## config.mk

```make
export PLATFORM = asap7
export DESIGN_NAME = display_driver
export DESIGN_NICKNAME = d
export VERILOG_FILES = /design/src/rtl/display_pkg.sv /design/src/rtl/display_driver_glyph.sv /design/src/rtl/display_driver.sv
export SDC_FILE = /design/constraint.sdc
export NUM_CORES = 1
export LEC_CHECK = 0
export ABC_AREA = 1
export BUFFER_PORTS_ARGS = -buffer_cell BUFx2_ASAP7_75t_R
export CORE_MARGIN = 0.75
export CORE_UTILIZATION = 58
export CORNER = BC
export DETAILED_ROUTE_END_ITERATION = 6
export PLACE_DENSITY = 0.93
export RECOVER_POWER = 25
export SETUP_SLACK_MARGIN = 40.0
export SYNTH_ARGS = -nofsm -noshare
export SYNTH_HDL_FRONTEND = slang
export SYNTH_SLANG_ARGS = --single-unit
export TNS_END_PERCENT = 5
```

## constraint.sdc

```tcl
# times in ps, capacitances in fF
create_clock -name clock -period 290 [get_ports clock]
set_input_delay 58 -clock clock [delete_from_list [all_inputs] [get_ports clock]]
set_output_delay 58 -clock clock [all_outputs]
set_load 5 [all_outputs]
```

## src/rtl/display_pkg.sv

```systemverilog
// Shared types and glyph table for the multiplexed 7-segment driver.
// Segment vectors are active-low {g,f,e,d,c,b,a}.
package display_pkg;

  localparam logic [6:0] SEG_BLANK = 7'h7F;

  localparam logic [4:0] G_0    = 5'd0;
  localparam logic [4:0] G_1    = 5'd1;
  localparam logic [4:0] G_8    = 5'd8;
  localparam logic [4:0] G_F    = 5'd15;
  localparam logic [4:0] G_G    = 5'd16;
  localparam logic [4:0] G_H    = 5'd17;
  localparam logic [4:0] G_J    = 5'd18;
  localparam logic [4:0] G_L    = 5'd19;
  localparam logic [4:0] G_N    = 5'd20;
  localparam logic [4:0] G_O    = 5'd21;
  localparam logic [4:0] G_P    = 5'd22;
  localparam logic [4:0] G_R    = 5'd23;
  localparam logic [4:0] G_T    = 5'd24;
  localparam logic [4:0] G_U    = 5'd25;
  localparam logic [4:0] G_Y    = 5'd26;
  localparam logic [4:0] G_DASH = 5'd27;
  localparam logic [4:0] G_UNDS = 5'd28;
  localparam logic [4:0] G_DEG  = 5'd29;

  typedef struct packed {
    logic       en;
    logic [4:0] glyph;
  } char_code_t;

  // 0-F hex, then letters/symbols; 30 and 31 are unassigned (blank).
  localparam logic [6:0] GLYPH_TABLE [32] = '{
    7'h40, 7'h79, 7'h24, 7'h30,
    7'h19, 7'h12, 7'h02, 7'h78,
    7'h00, 7'h10, 7'h08, 7'h03,
    7'h46, 7'h21, 7'h06, 7'h0E,
    7'h42, 7'h09, 7'h61, 7'h47,
    7'h2B, 7'h23, 7'h0C, 7'h2F,
    7'h07, 7'h41, 7'h11, 7'h3F,
    7'h77, 7'h1C, 7'h7F, 7'h7F
  };

endpackage

```

## src/rtl/display_driver_glyph.sv

```systemverilog
// Glyph index to active-low segment pattern lookup.
// Purely combinational; table lives in display_pkg.
module glyph_decoder
  import display_pkg::*;
(
  input  logic [4:0] i_glyph,
  output logic [6:0] o_seg
);

  // Table lookup; unassigned entries already hold SEG_BLANK.
  always_comb begin
    o_seg = GLYPH_TABLE[i_glyph];
  end

endmodule

```

## src/rtl/display_driver.sv

```systemverilog
// 8-digit multiplexed 7-segment driver with tear-free frame snapshot.
// Optional blink feature: define DISPLAY_DRIVER_BLINK_EN.
module display_driver
  import display_pkg::*;
#(
  parameter int REFRESH_DIV  = 100000,
  parameter int BLANK_CYCLES = 16,
  parameter int BLINK_DIV    = 250
) (
  input  logic       clock,
  input  logic       reset,
  input  logic [5:0] d1,
  input  logic [5:0] d2,
  input  logic [5:0] d3,
  input  logic [5:0] d4,
  input  logic [5:0] d5,
  input  logic [5:0] d6,
  input  logic [5:0] d7,
  input  logic [5:0] d8,
  input  logic [7:0] dp,
`ifdef DISPLAY_DRIVER_BLINK_EN
  input  logic [7:0] blink,
`endif
  output logic [7:0] an,
  output logic [6:0] seg,
  output logic       dp_n,
  output logic       frame_tick
);

  localparam int PW = (REFRESH_DIV > 1) ? $clog2(REFRESH_DIV) : 1;
  localparam logic [PW-1:0] P_LAST  = PW'(REFRESH_DIV - 1);
  localparam logic [PW-1:0] P_BLANK = PW'(BLANK_CYCLES);

  if (REFRESH_DIV < 2 || BLANK_CYCLES >= REFRESH_DIV ||
      BLANK_CYCLES < 0 || BLINK_DIV < 1) begin : g_param_err
    $error("display_driver: illegal parameter set");
  end

  logic [PW-1:0] r_presc;
  logic [2:0]    r_idx;
  char_code_t    r_snap [8];
  logic [7:0]    r_dp;
  logic [7:0]    r_an;
  logic [6:0]    r_seg;
  logic          r_dp_n;
  logic          r_tick;

  char_code_t    w_in [8];
  char_code_t    w_code;
  logic          w_capture;
  logic          w_slot_end;
  logic          w_wrap;
  logic          w_dp_req;
  logic          w_blink_off;
  logic          w_lit;
  logic [6:0]    w_glyph_seg;

  assign w_slot_end = (r_presc == P_LAST);
  assign w_wrap     = w_slot_end && (r_idx == 3'd7);
  assign w_capture  = (r_presc == '0) && (r_idx == 3'd0);

  // Gather the live character inputs, d1 at slot 0.
  always_comb begin
    w_in[0] = char_code_t'(d1);
    w_in[1] = char_code_t'(d2);
    w_in[2] = char_code_t'(d3);
    w_in[3] = char_code_t'(d4);
    w_in[4] = char_code_t'(d5);
    w_in[5] = char_code_t'(d6);
    w_in[6] = char_code_t'(d7);
    w_in[7] = char_code_t'(d8);
  end

  // Slot prescaler and scan index.
  always_ff @(posedge clock) begin
    if (!reset) begin
      r_presc <= '0;
      r_idx   <= 3'd0;
    end else if (w_slot_end) begin
      r_presc <= '0;
      r_idx   <= r_idx + 3'd1;
    end else begin
      r_presc <= r_presc + PW'(1);
    end
  end

  // Frame snapshot, taken at the first cycle of slot 0.
  always_ff @(posedge clock) begin
    if (!reset) begin
      for (int k = 0; k < 8; k++) begin
        r_snap[k] <= '0;
      end
      r_dp <= 8'h00;
    end else if (w_capture) begin
      for (int k = 0; k < 8; k++) begin
        r_snap[k] <= w_in[k];
      end
      r_dp <= dp;
    end
  end

`ifdef DISPLAY_DRIVER_BLINK_EN
  localparam int BW = $clog2(BLINK_DIV + 1);
  localparam logic [BW-1:0] F_LAST = BW'(BLINK_DIV - 1);

  logic [7:0]    r_blink;
  logic [BW-1:0] r_fcnt;
  logic          r_phase;

  // Blink mask snapshot and frame-count driven blink phase.
  always_ff @(posedge clock) begin
    if (!reset) begin
      r_blink <= 8'h00;
      r_fcnt  <= '0;
      r_phase <= 1'b0;
    end else begin
      if (w_capture) begin
        r_blink <= blink;
      end
      if (w_wrap) begin
        if (r_fcnt == F_LAST) begin
          r_fcnt  <= '0;
          r_phase <= ~r_phase;
        end else begin
          r_fcnt <= r_fcnt + BW'(1);
        end
      end
    end
  end

  // Capture cycle is always slot 0, so bypass reads blink[7].
  assign w_blink_off = r_phase &
    (w_capture ? blink[7] : r_blink[3'd7 - r_idx]);
`else
  assign w_blink_off = 1'b0;
`endif

  // Current slot's code; bypass the snapshot on the capture cycle
  // so that a zero-length blank still shows fresh data.
  always_comb begin
    w_code   = r_snap[r_idx];
    w_dp_req = r_dp[3'd7 - r_idx];
    if (w_capture) begin
      w_code   = w_in[0];
      w_dp_req = dp[7];
    end
  end

  assign w_lit = w_code.en && !w_blink_off && (r_presc >= P_BLANK);

  glyph_decoder u_glyph (
    .i_glyph (w_code.glyph),
    .o_seg   (w_glyph_seg)
  );

  // Registered outputs, one cycle behind prescaler/index state.
  always_ff @(posedge clock) begin
    if (!reset) begin
      r_an   <= 8'hFF;
      r_seg  <= SEG_BLANK;
      r_dp_n <= 1'b1;
      r_tick <= 1'b0;
    end else begin
      r_tick <= w_wrap;
      if (w_lit) begin
        r_an   <= ~(8'h80 >> r_idx);
        r_seg  <= w_glyph_seg;
        r_dp_n <= ~w_dp_req;
      end else begin
        r_an   <= 8'hFF;
        r_seg  <= SEG_BLANK;
        r_dp_n <= 1'b1;
      end
    end
  end

  assign an         = r_an;
  assign seg        = r_seg;
  assign dp_n       = r_dp_n;
  assign frame_tick = r_tick;

endmodule

```

==> results of run 1 <==
[worst register-to-register path, delay by kind of cell (launching register included)]
| kind | cells | stage delay [ps] |
|---|---|---|
| AOI/OAI and AO/OA | 1 | 10 |
| and+or+nand+nor | 10 | 162 |
| buffers and inverters | 1 | 23 |
| DFF | 1 | 52 |
[placed cells by master (no fill, tap or decap), types with 13 or more instances in the layout]
| master | instances |
|---|---|
| AND3x1 | 13 |
| AO22x1 | 53 |
| AOI21x1 | 27 |
| BUFx2 | 77 |
| BUFx3 | 31 |
| DFFHQNx1 | 88 |
| INVx1 | 100 |
| NAND2x1 | 65 |
| NOR2x1 | 70 |
| OA21x2 | 16 |
| OAI21x1 | 36 |
[per-layer routing]
| layer | GRT usage | share of wire |
|---|---|---|
| M2 | 0.226 | 0.37 |
| M3 | 0.206 | 0.51 |
| M4 | 0.0247 | 0.086 |
| M5 | 0.0360 | 0.035 |
| M6 | 0 | 0 |
| M7 | 0 | 0 |
[cell families after synthesis]
group	count (synthesis)
xor gates and xnor gates	3
and+or+nand+nor	203
buffers and inverters	133
AOI/OAI and AO/OA	148
DFF	96
[sequential cells by signal, indices dropped and copies added, names as in the netlist, named ones only]
signal      flops
r_idx           3
an              8
r_snap         48
r_presc        17
dp_n            1
seg             7
frame_tick      1
r_dp            8
[cell type report]
type / count / area, sq um
sequential: 96 / 28.1
tap: 82 / 2.39
inverter: 106 / 4.84
multi-input combinational: 354 / 38.5
clock buffer: 15 / 2.20
fill: 592 / 39.5
timing repair buffer: 111 / 8.82
[power by group through the flow]
stage                     clock network [mW]  registers [mW]  logic (mW)
final                                  0.362           0.554       0.232
after global routing                   0.375           0.555       0.241
after CTS                              0.362           0.554       0.224
after detailed placement                   0           0.573       0.219
after global placement                     0           0.573       0.215
after floorplan                            0           0.570       0.186
[per-stage QoR]
step	instances	power [mW]
finish	764	1.15
global route	764	1.17
CTS	752	1.14
detailed placement	729	0.792
global placement	729	0.787
floorplan	583	0.756
[repair_timing]
item	in CTS	in global routing
setup endpoints to repair	7	10
resized for setup	8	13
pin swaps	2	7
setup buffers	8	12
[how the worst min path moves through the flow]
stage / endpoint / slack, ps / depth (start not counted)
floorplan: r_snap[0][5] / 44 / 2
global placement: r_presc[0] / 46 / 1
detailed placement: r_presc[0] / 46 / 1
CTS: r_snap[4][5] / 18 / 2
global route: r_snap[4][5] / 16 / 2
finish: r_snap[4][5] / 18 / 2
==> impl_metrics.json, run 1 <==
{
  "grt_max_degree": 32,
  "synth_xor_area_frac": 0.00652,
  "worstSkewPairLatency_ps": 49,
  "cp_cell_sequence": "NAND2x1 -> NOR2x1 -> NAND2x1 -> NOR2x2 -> NAND2x1 -> NAND2x2 -> NAND2x2 -> BUFx4f -> NAND2x1 -> NAND2x1 -> NOR2x1 -> OAI21x1",
  "ioPinCount": 75,
  "crit_top_cell": "NAND2x1",
  "synth-compound-area-share": 0.243,
  "ys_async_sr_fraction": 0,
  "final_util": 0.683,
  "die-width_um": 12.8,
  "start_util": 0.593,
  "drcViolationCount": 0,
  "worst-setup-path-type": "reg -> reg",
  "n_antenna_cell": 0,
  "setup_tns_ps": 0,
  "clockRootBuffer": "BUFx4",
  "seq_power_share": 0.483,
  "grt_use_total": 0.101,
  "synth_nets": 641,
  "hold_viol": 0,
  "cp-end-kind": "flip-flop",
  "wirelength_um": 1350,
  "slowest_delay_ps": 52,
  "grt-ovfl-total": 0,
  "setup_viol": 0,
  "place_area_sq_um": 80.6,
  "synthSimpleGateAreaFrac": 0.272,
  "drv_cap": 0,
  "tightest_slew_ps": 78.3,
  "grt_pass1_vias": 4770,
  "hold_start": "d5[5]",
  "dp_slack_ps": 25.8,
  "p_int_mw": 0.830,
  "ys_top_cells_by_area": "DFFHQNx1, AO22x1, NOR2x1",
  "hp-class": "in -> reg",
  "synth.most_common_cell": "INVx1",
  "rows": 41,
  "power.switching_mw": 0.317,
  "die_h_um": 12.8,
  "cts_max_path_buffers": 2,
  "numPortBuffers": 74,
  "avgSynthCellArea_sq_um": 0.127,
  "synth_seq_area_share": 0.380,
  "drive_gt1_frac": 0.290,
  "drt_iter0_drc": 122,
  "yosys_warnings": 1,
  "maxSlewHeadroom": 0.755,
  "fin_skew_ps": 3.47,
  "dp_hpwl_um": 1010,
  "hold_buffers": 0,
  "vdd_drop_max_v": 0.00816,
  "die-area_sq_um": 163,
  "cts_buffers": 9,
  "nets": 736,
  "worstSetupEndpoint": "seg[5]",
  "reg2reg_to": "seg[5]",
  "fmax_ghz": 3.93,
  "layout_setup_ws_ps": 35.3,
  "synth_comb_area_leader": "simple AND/OR/NAND/NOR gates",
  "clkPwrFrac": 0.315,
  "cts_tree": "built",
  "crit_start": "r_presc[16]",
  "worstReg2RegStart": "r_presc[16]",
  "yosys.area.top_type": "DFFHQNx1",
  "synth_top_area_frac": 0.380,
  "switching_share": 0.276,
  "ys.flop_type": "DFFHQNx1",
  "clk_pin_slew_ps": 21,
  "path_delay_family": "simple AND/OR/NAND/NOR gates",
  "design.core.area_sq_um": 124,
  "wl_per_cell_um": 1.76,
  "powerDensity_mw_per_mm2": 13500,
  "timing.hold.ws_ps": 18.2,
  "avgViaCountPerCell": 6.68,
  "cts.sinks": 96,
  "synth_cell_types": 37,
  "yosys.area_share.adder": 0,
  "crit_cells": 12,
  "firstDrtPassIters": 3,
  "path_buf_inv": 1,
  "grt_pass1_wl_um": 2140,
  "rsz0062_at_grt": "yes",
  "start_kind": "flip-flop",
  "p_leak_nw": 52.7,
  "synth_seq_cells": 96,
  "wl_m2_um": 500,
  "crit_arrival_ps": 295,
  "syn_to_final_growth_pct": 15.1,
  "crit_fanout": 8,
  "yosys-top-cells-count": "INVx1, DFFHQNx1, NOR2x1, NAND2x1, AO22x1",
  "min_period_over_period": 0.878,
  "via_count": 5100,
  "syn_area_sq_um": 73.8,
  "h-tree-depth": 3,
  "finalMaxSlewViolations": 0,
  "syn_inst": 583,
  "required_ps": 330,
  "wl_m3_um": 684,
  "place_congestion": 0.557,
  "period_needed_ps": 255,
  "detail-route-antenna-nets": 0,
  "post-route-cell-area_sq_um": 84.9,
  "power_frac_comb": 0.202,
  "r2r_setup_slack_ps": 35,
  "wl_m4_um": 116,
  "r2r_cells": 12,
  "status": "complete, no violations",
  "crit_slowest_cell": "DFFHQNx1"
}
No activity file was read; power rests on OpenSTA's default activity.
==> inputs of run 2 (changes only) <==
- CORE_UTILIZATION: 58 -> 40
- PLACE_DENSITY: 0.93 -> 0.72
==> run 2 against run 1 <==
  * Critical path type unchanged
  * Final area increased by 3.7%
  * Hold slack got worse by 2.1 ps
  * Non-clock buffer count is 18 higher
  * Largest power group unchanged
  * Via count grew 1.3%
  * Power is 2.8% higher
  * First-iteration DRC count shrank 19%
  * Maximum frequency shrank 1.7%
  * Die area increased by 39%
  * Largest cell class unchanged
  * Sequential share of layout area fell by 1.2 points
  * Clock skew grew 0.64 ps
  * Sequential cell count is the same
==> impl_metrics.json, run 2 (synthesized netlist as in run 1, its figures left out) <==
{
  "grt_max_degree": 53,
  "die_h_um": 15.1,
  "drcViolationCount": 0,
  "fin_skew_ps": 4.11,
  "place_area_sq_um": 80.9,
  "cts_tree": "built",
  "fmax_ghz": 3.86,
  "drive_gt1_frac": 0.317,
  "cts.sinks": 96,
  "avgViaCountPerCell": 6.45,
  "power_mw": 1.18,
  "die-area_sq_um": 227,
  "required_ps": 331,
  "place_congestion": 0.581,
  "wl_per_cell_um": 1.80,
  "drt_iter0_drc": 99,
  "reg2reg_to": "seg[3]",
  "worstReg2RegStart": "r_presc[14]",
  "largest_register_ffs": 48,
  "syn_to_final_growth_pct": 19.3,
  "hp-class": "in -> reg",
  "power_frac_comb": 0.214,
  "start_kind": "flip-flop",
  "mostFrequentLayoutCell": "INVx1",
  "nets": 754,
  "cp-end-kind": "flip-flop",
  "vdd_drop_max_v": 0.00386,
  "ioPinCount": 75,
  "tightest_slew_ps": 86.2,
  "period_needed_ps": 259,
  "p_int_mw": 0.830,
  "die-width_um": 15.1,
  "switching_share": 0.296,
  "reg.largest.list": "r_snap x48, r_presc x17",
  "grt_use_total": 0.0758,
  "clkPwrFrac": 0.317,
  "r2r_setup_slack_ps": 31,
  "crit_fanout": 8,
  "start_util": 0.403,
  "via_count": 5164,
  "maxSlewHeadroom": 0.731,
  "setup_viol": 0,
  "n_antenna_cell": 0,
  "hold_path_end": "r_snap[2][3]",
  "setup_tns_ps": 0,
  "fillers": 885,
  "finalMaxSlewViolations": 0,
  "wirelength_um": 1440,
  "multi_input_area_sq_um": 38.7,
  "place_inst": 743,
  "grt_pass1_vias": 4803,
  "hold_viol": 0,
  "grt_pass1_wl_um": 2190,
  "whs_path_depth": 2,
  "clk_pin_slew_ps": 24,
  "rsz0062_at_grt": "yes",
  "layout_common_cells": "INVx1, DFFHQNx1, BUFx2",
  "detail-route-antenna-nets": 0,
  "rows": 50,
  "powerDensity_mw_per_mm2": 13400,
  "grt-ovfl-total": 0,
  "r2r_cells": 12,
  "drv_cap": 0,
  "final_cells": 801,
  "cts_max_path_buffers": 2,
  "post-route-cell-area_sq_um": 88.0,
  "numPortBuffers": 74,
  "hold_start": "d3[3]",
  "worstSkewPairLatency_ps": 51,
  "min_period_over_period": 0.893,
  "crit_arrival_ps": 300,
  "dp_hpwl_um": 1050,
  "seq_power_share": 0.469,
  "worst-setup-path-type": "reg -> reg",
  "status": "complete, no violations",
  "clockRootBuffer": "BUFx4",
  "p_leak_nw": 55.4,
  "firstDrtPassIters": 2,
  "power.switching_mw": 0.349,
  "layout.area.seq_sq_um": 28.1,
  "h-tree-depth": 3,
  "cts_buffers": 9,
  "top_register": "r_snap",
  "design.core.area_sq_um": 183
}
-- run 2: layout make-up --
class / count / area share
sequential: 96 / 0.319
clock buffer: 12 / 0.0212
inverter: 106 / 0.0555
clock inverter: 4 / 0.00746
tap: 100 / 0.0331
timing repair buffer: 129 / 0.123
multi-input combinational: 354 / 0.440
-- run 2: repair_timing --
item | CTS | global route
pin swaps | 1 | 9
setup buffers | 0 | 39
gates resized for setup | 1 | 27
setup endpoints to repair | 10 | 21
hold buffers | 0 | 0
cloned | 0 | 3
-- run 2: power groups by stage --
stage	logic (mW)	registers (mW)	clock network, mW
after global routing	0.264	0.555	0.391
final	0.252	0.553	0.374
after floorplan	0.186	0.570	0
after CTS	0.219	0.553	0.378
after global placement	0.216	0.573	0
after detailed placement	0.219	0.573	0
-- run 2: metrics by stage --
stage | utilization | hold WS, ps | setup slack (ps)
after floorplan | - | 44.3 | 39.3
after global placement | 0.442 | 45.5 | 32.5
after detailed placement | 0.442 | 45.9 | 28.6
after CTS | 0.456 | 14.6 | 28.9
after global routing | 0.481 | 12.3 | 19.0
final | 0.481 | 16.1 | 30.9
-- run 2: worst max path at each step --
stage,from,cells after the start,to,slack (ps)
after floorplan,r_presc[6],13,seg[6],39
after global placement,r_idx[2],11,seg[5],33
after detailed placement,r_idx[2],11,seg[5],29
after CTS,r_idx[2],11,seg[3],29
after global routing,r_presc[14],12,seg[0],19
final,r_presc[14],12,seg[3],31
-- run 2: critical path, cell delays in order (launching register included) --
cell and delay [ps]:
DFFHQNx1 56, NAND2x2 22, NOR2x2 13, NAND2x2 12
NOR2x2 17, NAND2x1 32, NAND2x2 12, NAND2x2 19
INVx4 14, BUFx3 18, NOR2x1 11, OAI21x1 11
NAND2x1 9
-- run 2: per-layer routing --
metal | wire, um | part of all wire | global-route usage
M7 | 0 | 0 | 0
M6 | 0 | 0 | 0
M5 | 61 | 0.042 | 0.0319
M4 | 127 | 0.088 | 0.0222
M3 | 705 | 0.49 | 0.147
M2 | 549 | 0.38 | 0.169
==> inputs of run 3 (changes only) <==
- CORE_MARGIN: 0.75 -> 1.2
- RECOVER_POWER: 25 -> 100
- SLEW_MARGIN: not set -> 25
==> run 3 against run 2 <==
  * Core utilization grew 0.23 points
  * Power fell by 4.5%
  * Hold slack improved by 1.4 ps
  * Sequential cell count unchanged
  * Global-route usage down 0.66 points
  * Critical endpoint is now r_snap[5][4]
==> impl_metrics.json, run 3 (synthesized netlist as in run 1, its figures left out) <==
{
  "hold_start": "d7[0]",
  "p_int_mw": 0.788,
  "worstReg2RegStart": "r_presc[10]",
  "rows": 49,
  "wl_per_cell_um": 1.86,
  "die_h_um": 16.0,
  "layout_common_cells": "INVx1, DFFHQNx1, BUFx2",
  "grt-ovfl-total": 0,
  "cts_buffers": 9,
  "die-width_um": 16.0,
  "firstDrtPassIters": 3,
  "crit_arrival_ps": 312,
  "cp-end-kind": "flip-flop",
  "drt_iter0_drc": 102,
  "grt_pass1_vias": 4787,
  "setup_viol": 0,
  "ioPinCount": 75,
  "fin_skew_ps": 3.57,
  "worstSkewPairLatency_ps": 50,
  "power_frac_comb": 0.209,
  "vdd_drop_max_v": 0.00478,
  "timing.hold.ws_ps": 17.5,
  "dp_hpwl_um": 1110,
  "syn_to_final_growth_pct": 17.0,
  "r2r_cells": 9,
  "setup_tns_ps": 0,
  "wirelength_um": 1470,
  "seq_power_share": 0.491,
  "avgViaCountPerCell": 6.40,
  "final_util": 0.483,
  "switching_share": 0.300,
  "maxSlewHeadroom": 0.727,
  "multi_input_area_sq_um": 38.5,
  "status": "complete, no violations",
  "grt_pass1_wl_um": 2340,
  "period_needed_ps": 264,
  "top_register": "r_snap",
  "fmax_ghz": 3.79,
  "hp-class": "in -> reg",
  "wl_m2_um": 590,
  "start_kind": "flip-flop",
  "detail-route-antenna-nets": 0,
  "min_period_over_period": 0.909,
  "hold_viol": 0,
  "clockRootBuffer": "BUFx4",
  "grt_max_degree": 53,
  "fillers": 899,
  "p_leak_nw": 53.9,
  "powerDensity_mw_per_mm2": 13000,
  "n_antenna_cell": 0,
  "grt_use_total": 0.0692,
  "power_mw": 1.13,
  "clkPwrFrac": 0.300,
  "worst-setup-path-type": "reg -> reg",
  "cts_tree": "built",
  "reg.largest.list": "r_snap x48, r_presc x17",
  "h-tree-depth": 3,
  "mostFrequentLayoutCell": "INVx1",
  "place_congestion": 0.567,
  "drive_gt1_frac": 0.299,
  "start_util": 0.413,
  "finalMaxSlewViolations": 0,
  "cts_max_path_buffers": 2,
  "tightest_slew_ps": 87.3,
  "design.core.area_sq_um": 179,
  "hold_buffers": 0,
  "wl_m4_um": 98,
  "via_count": 5062,
  "cts.sinks": 96,
  "layout.area.seq_sq_um": 28.1,
  "crit_start": "r_presc[10]",
  "power.switching_mw": 0.338,
  "rsz0062_at_grt": "yes",
  "required_ps": 339,
  "wl_m3_um": 713,
  "drcViolationCount": 0,
  "numPortBuffers": 74,
  "largest_register_ffs": 48,
  "clk_pin_slew_ps": 23,
  "whs_path_depth": 2,
  "drv_cap": 0,
  "crit_fanout": 52,
  "die-area_sq_um": 255,
  "nets": 746
}
-- run 3: metal layers --
metal,GRT usage,vias up,part of all wire
M1,-,2097,-
M4,0.0221,50,0.067
M5,0.0247,0,0.045
M3,0.134,229,0.49
M6,0,0,0
M2,0.156,2686,0.40
M7,0,-,0
-- run 3: timing repair --
item                       4_1_cts  5_1_grt
gates resized for setup          8       12
pin swaps                        2       13
setup endpoints to repair        9       11
cloned                           0        0
setup buffers                   12       18
-- run 3: final timing paths --
kind                        to  slack [ps]
setup / recovery  r_snap[5][4]          26
hold / removal    r_snap[6][0]          18
setup reg to reg  r_snap[5][4]          26
hold reg to reg     r_presc[0]          46
-- run 3: final cells by class --
type,instances,area share
clock buffer,13,0.0198
clock inverter,3,0.00642
inverter,106,0.0559
multi-input combinational,354,0.446
sequential,96,0.326
tap,98,0.0331
timing repair buffer,121,0.113
-- run 3: worst max-delay path: stages, from the launching register on --
cell      delay, ps
DFFHQNx1         52
NAND2x1          22
NOR2x2           11
NAND2x2          10
NOR2x1           23
NAND2x1          31
BUFx3            22
NOR2x1            7
BUFx3            31
AO22x1           35
-- run 3: metrics by stage --
step / worst slack, ps / area (sq um) / cells
2_1_floorplan: 39.3 / 73.8 / 583
3_3_place_gp: 28.3 / 81.2 / 745
3_5_place_dp: 24.7 / 81.2 / 745
4_1_cts: 37.9 / 84.7 / 773
5_1_grt: 18.9 / 86.3 / 791
6_report: 26.5 / 86.3 / 791
-- run 3: power groups by stage --
stage	combinational [mW]	sequential (mW)	clock [mW]
finish	0.236	0.553	0.337
global route	0.246	0.555	0.356
detailed placement	0.219	0.573	0
floorplan	0.186	0.570	0
CTS	0.224	0.553	0.342
global placement	0.216	0.573	0
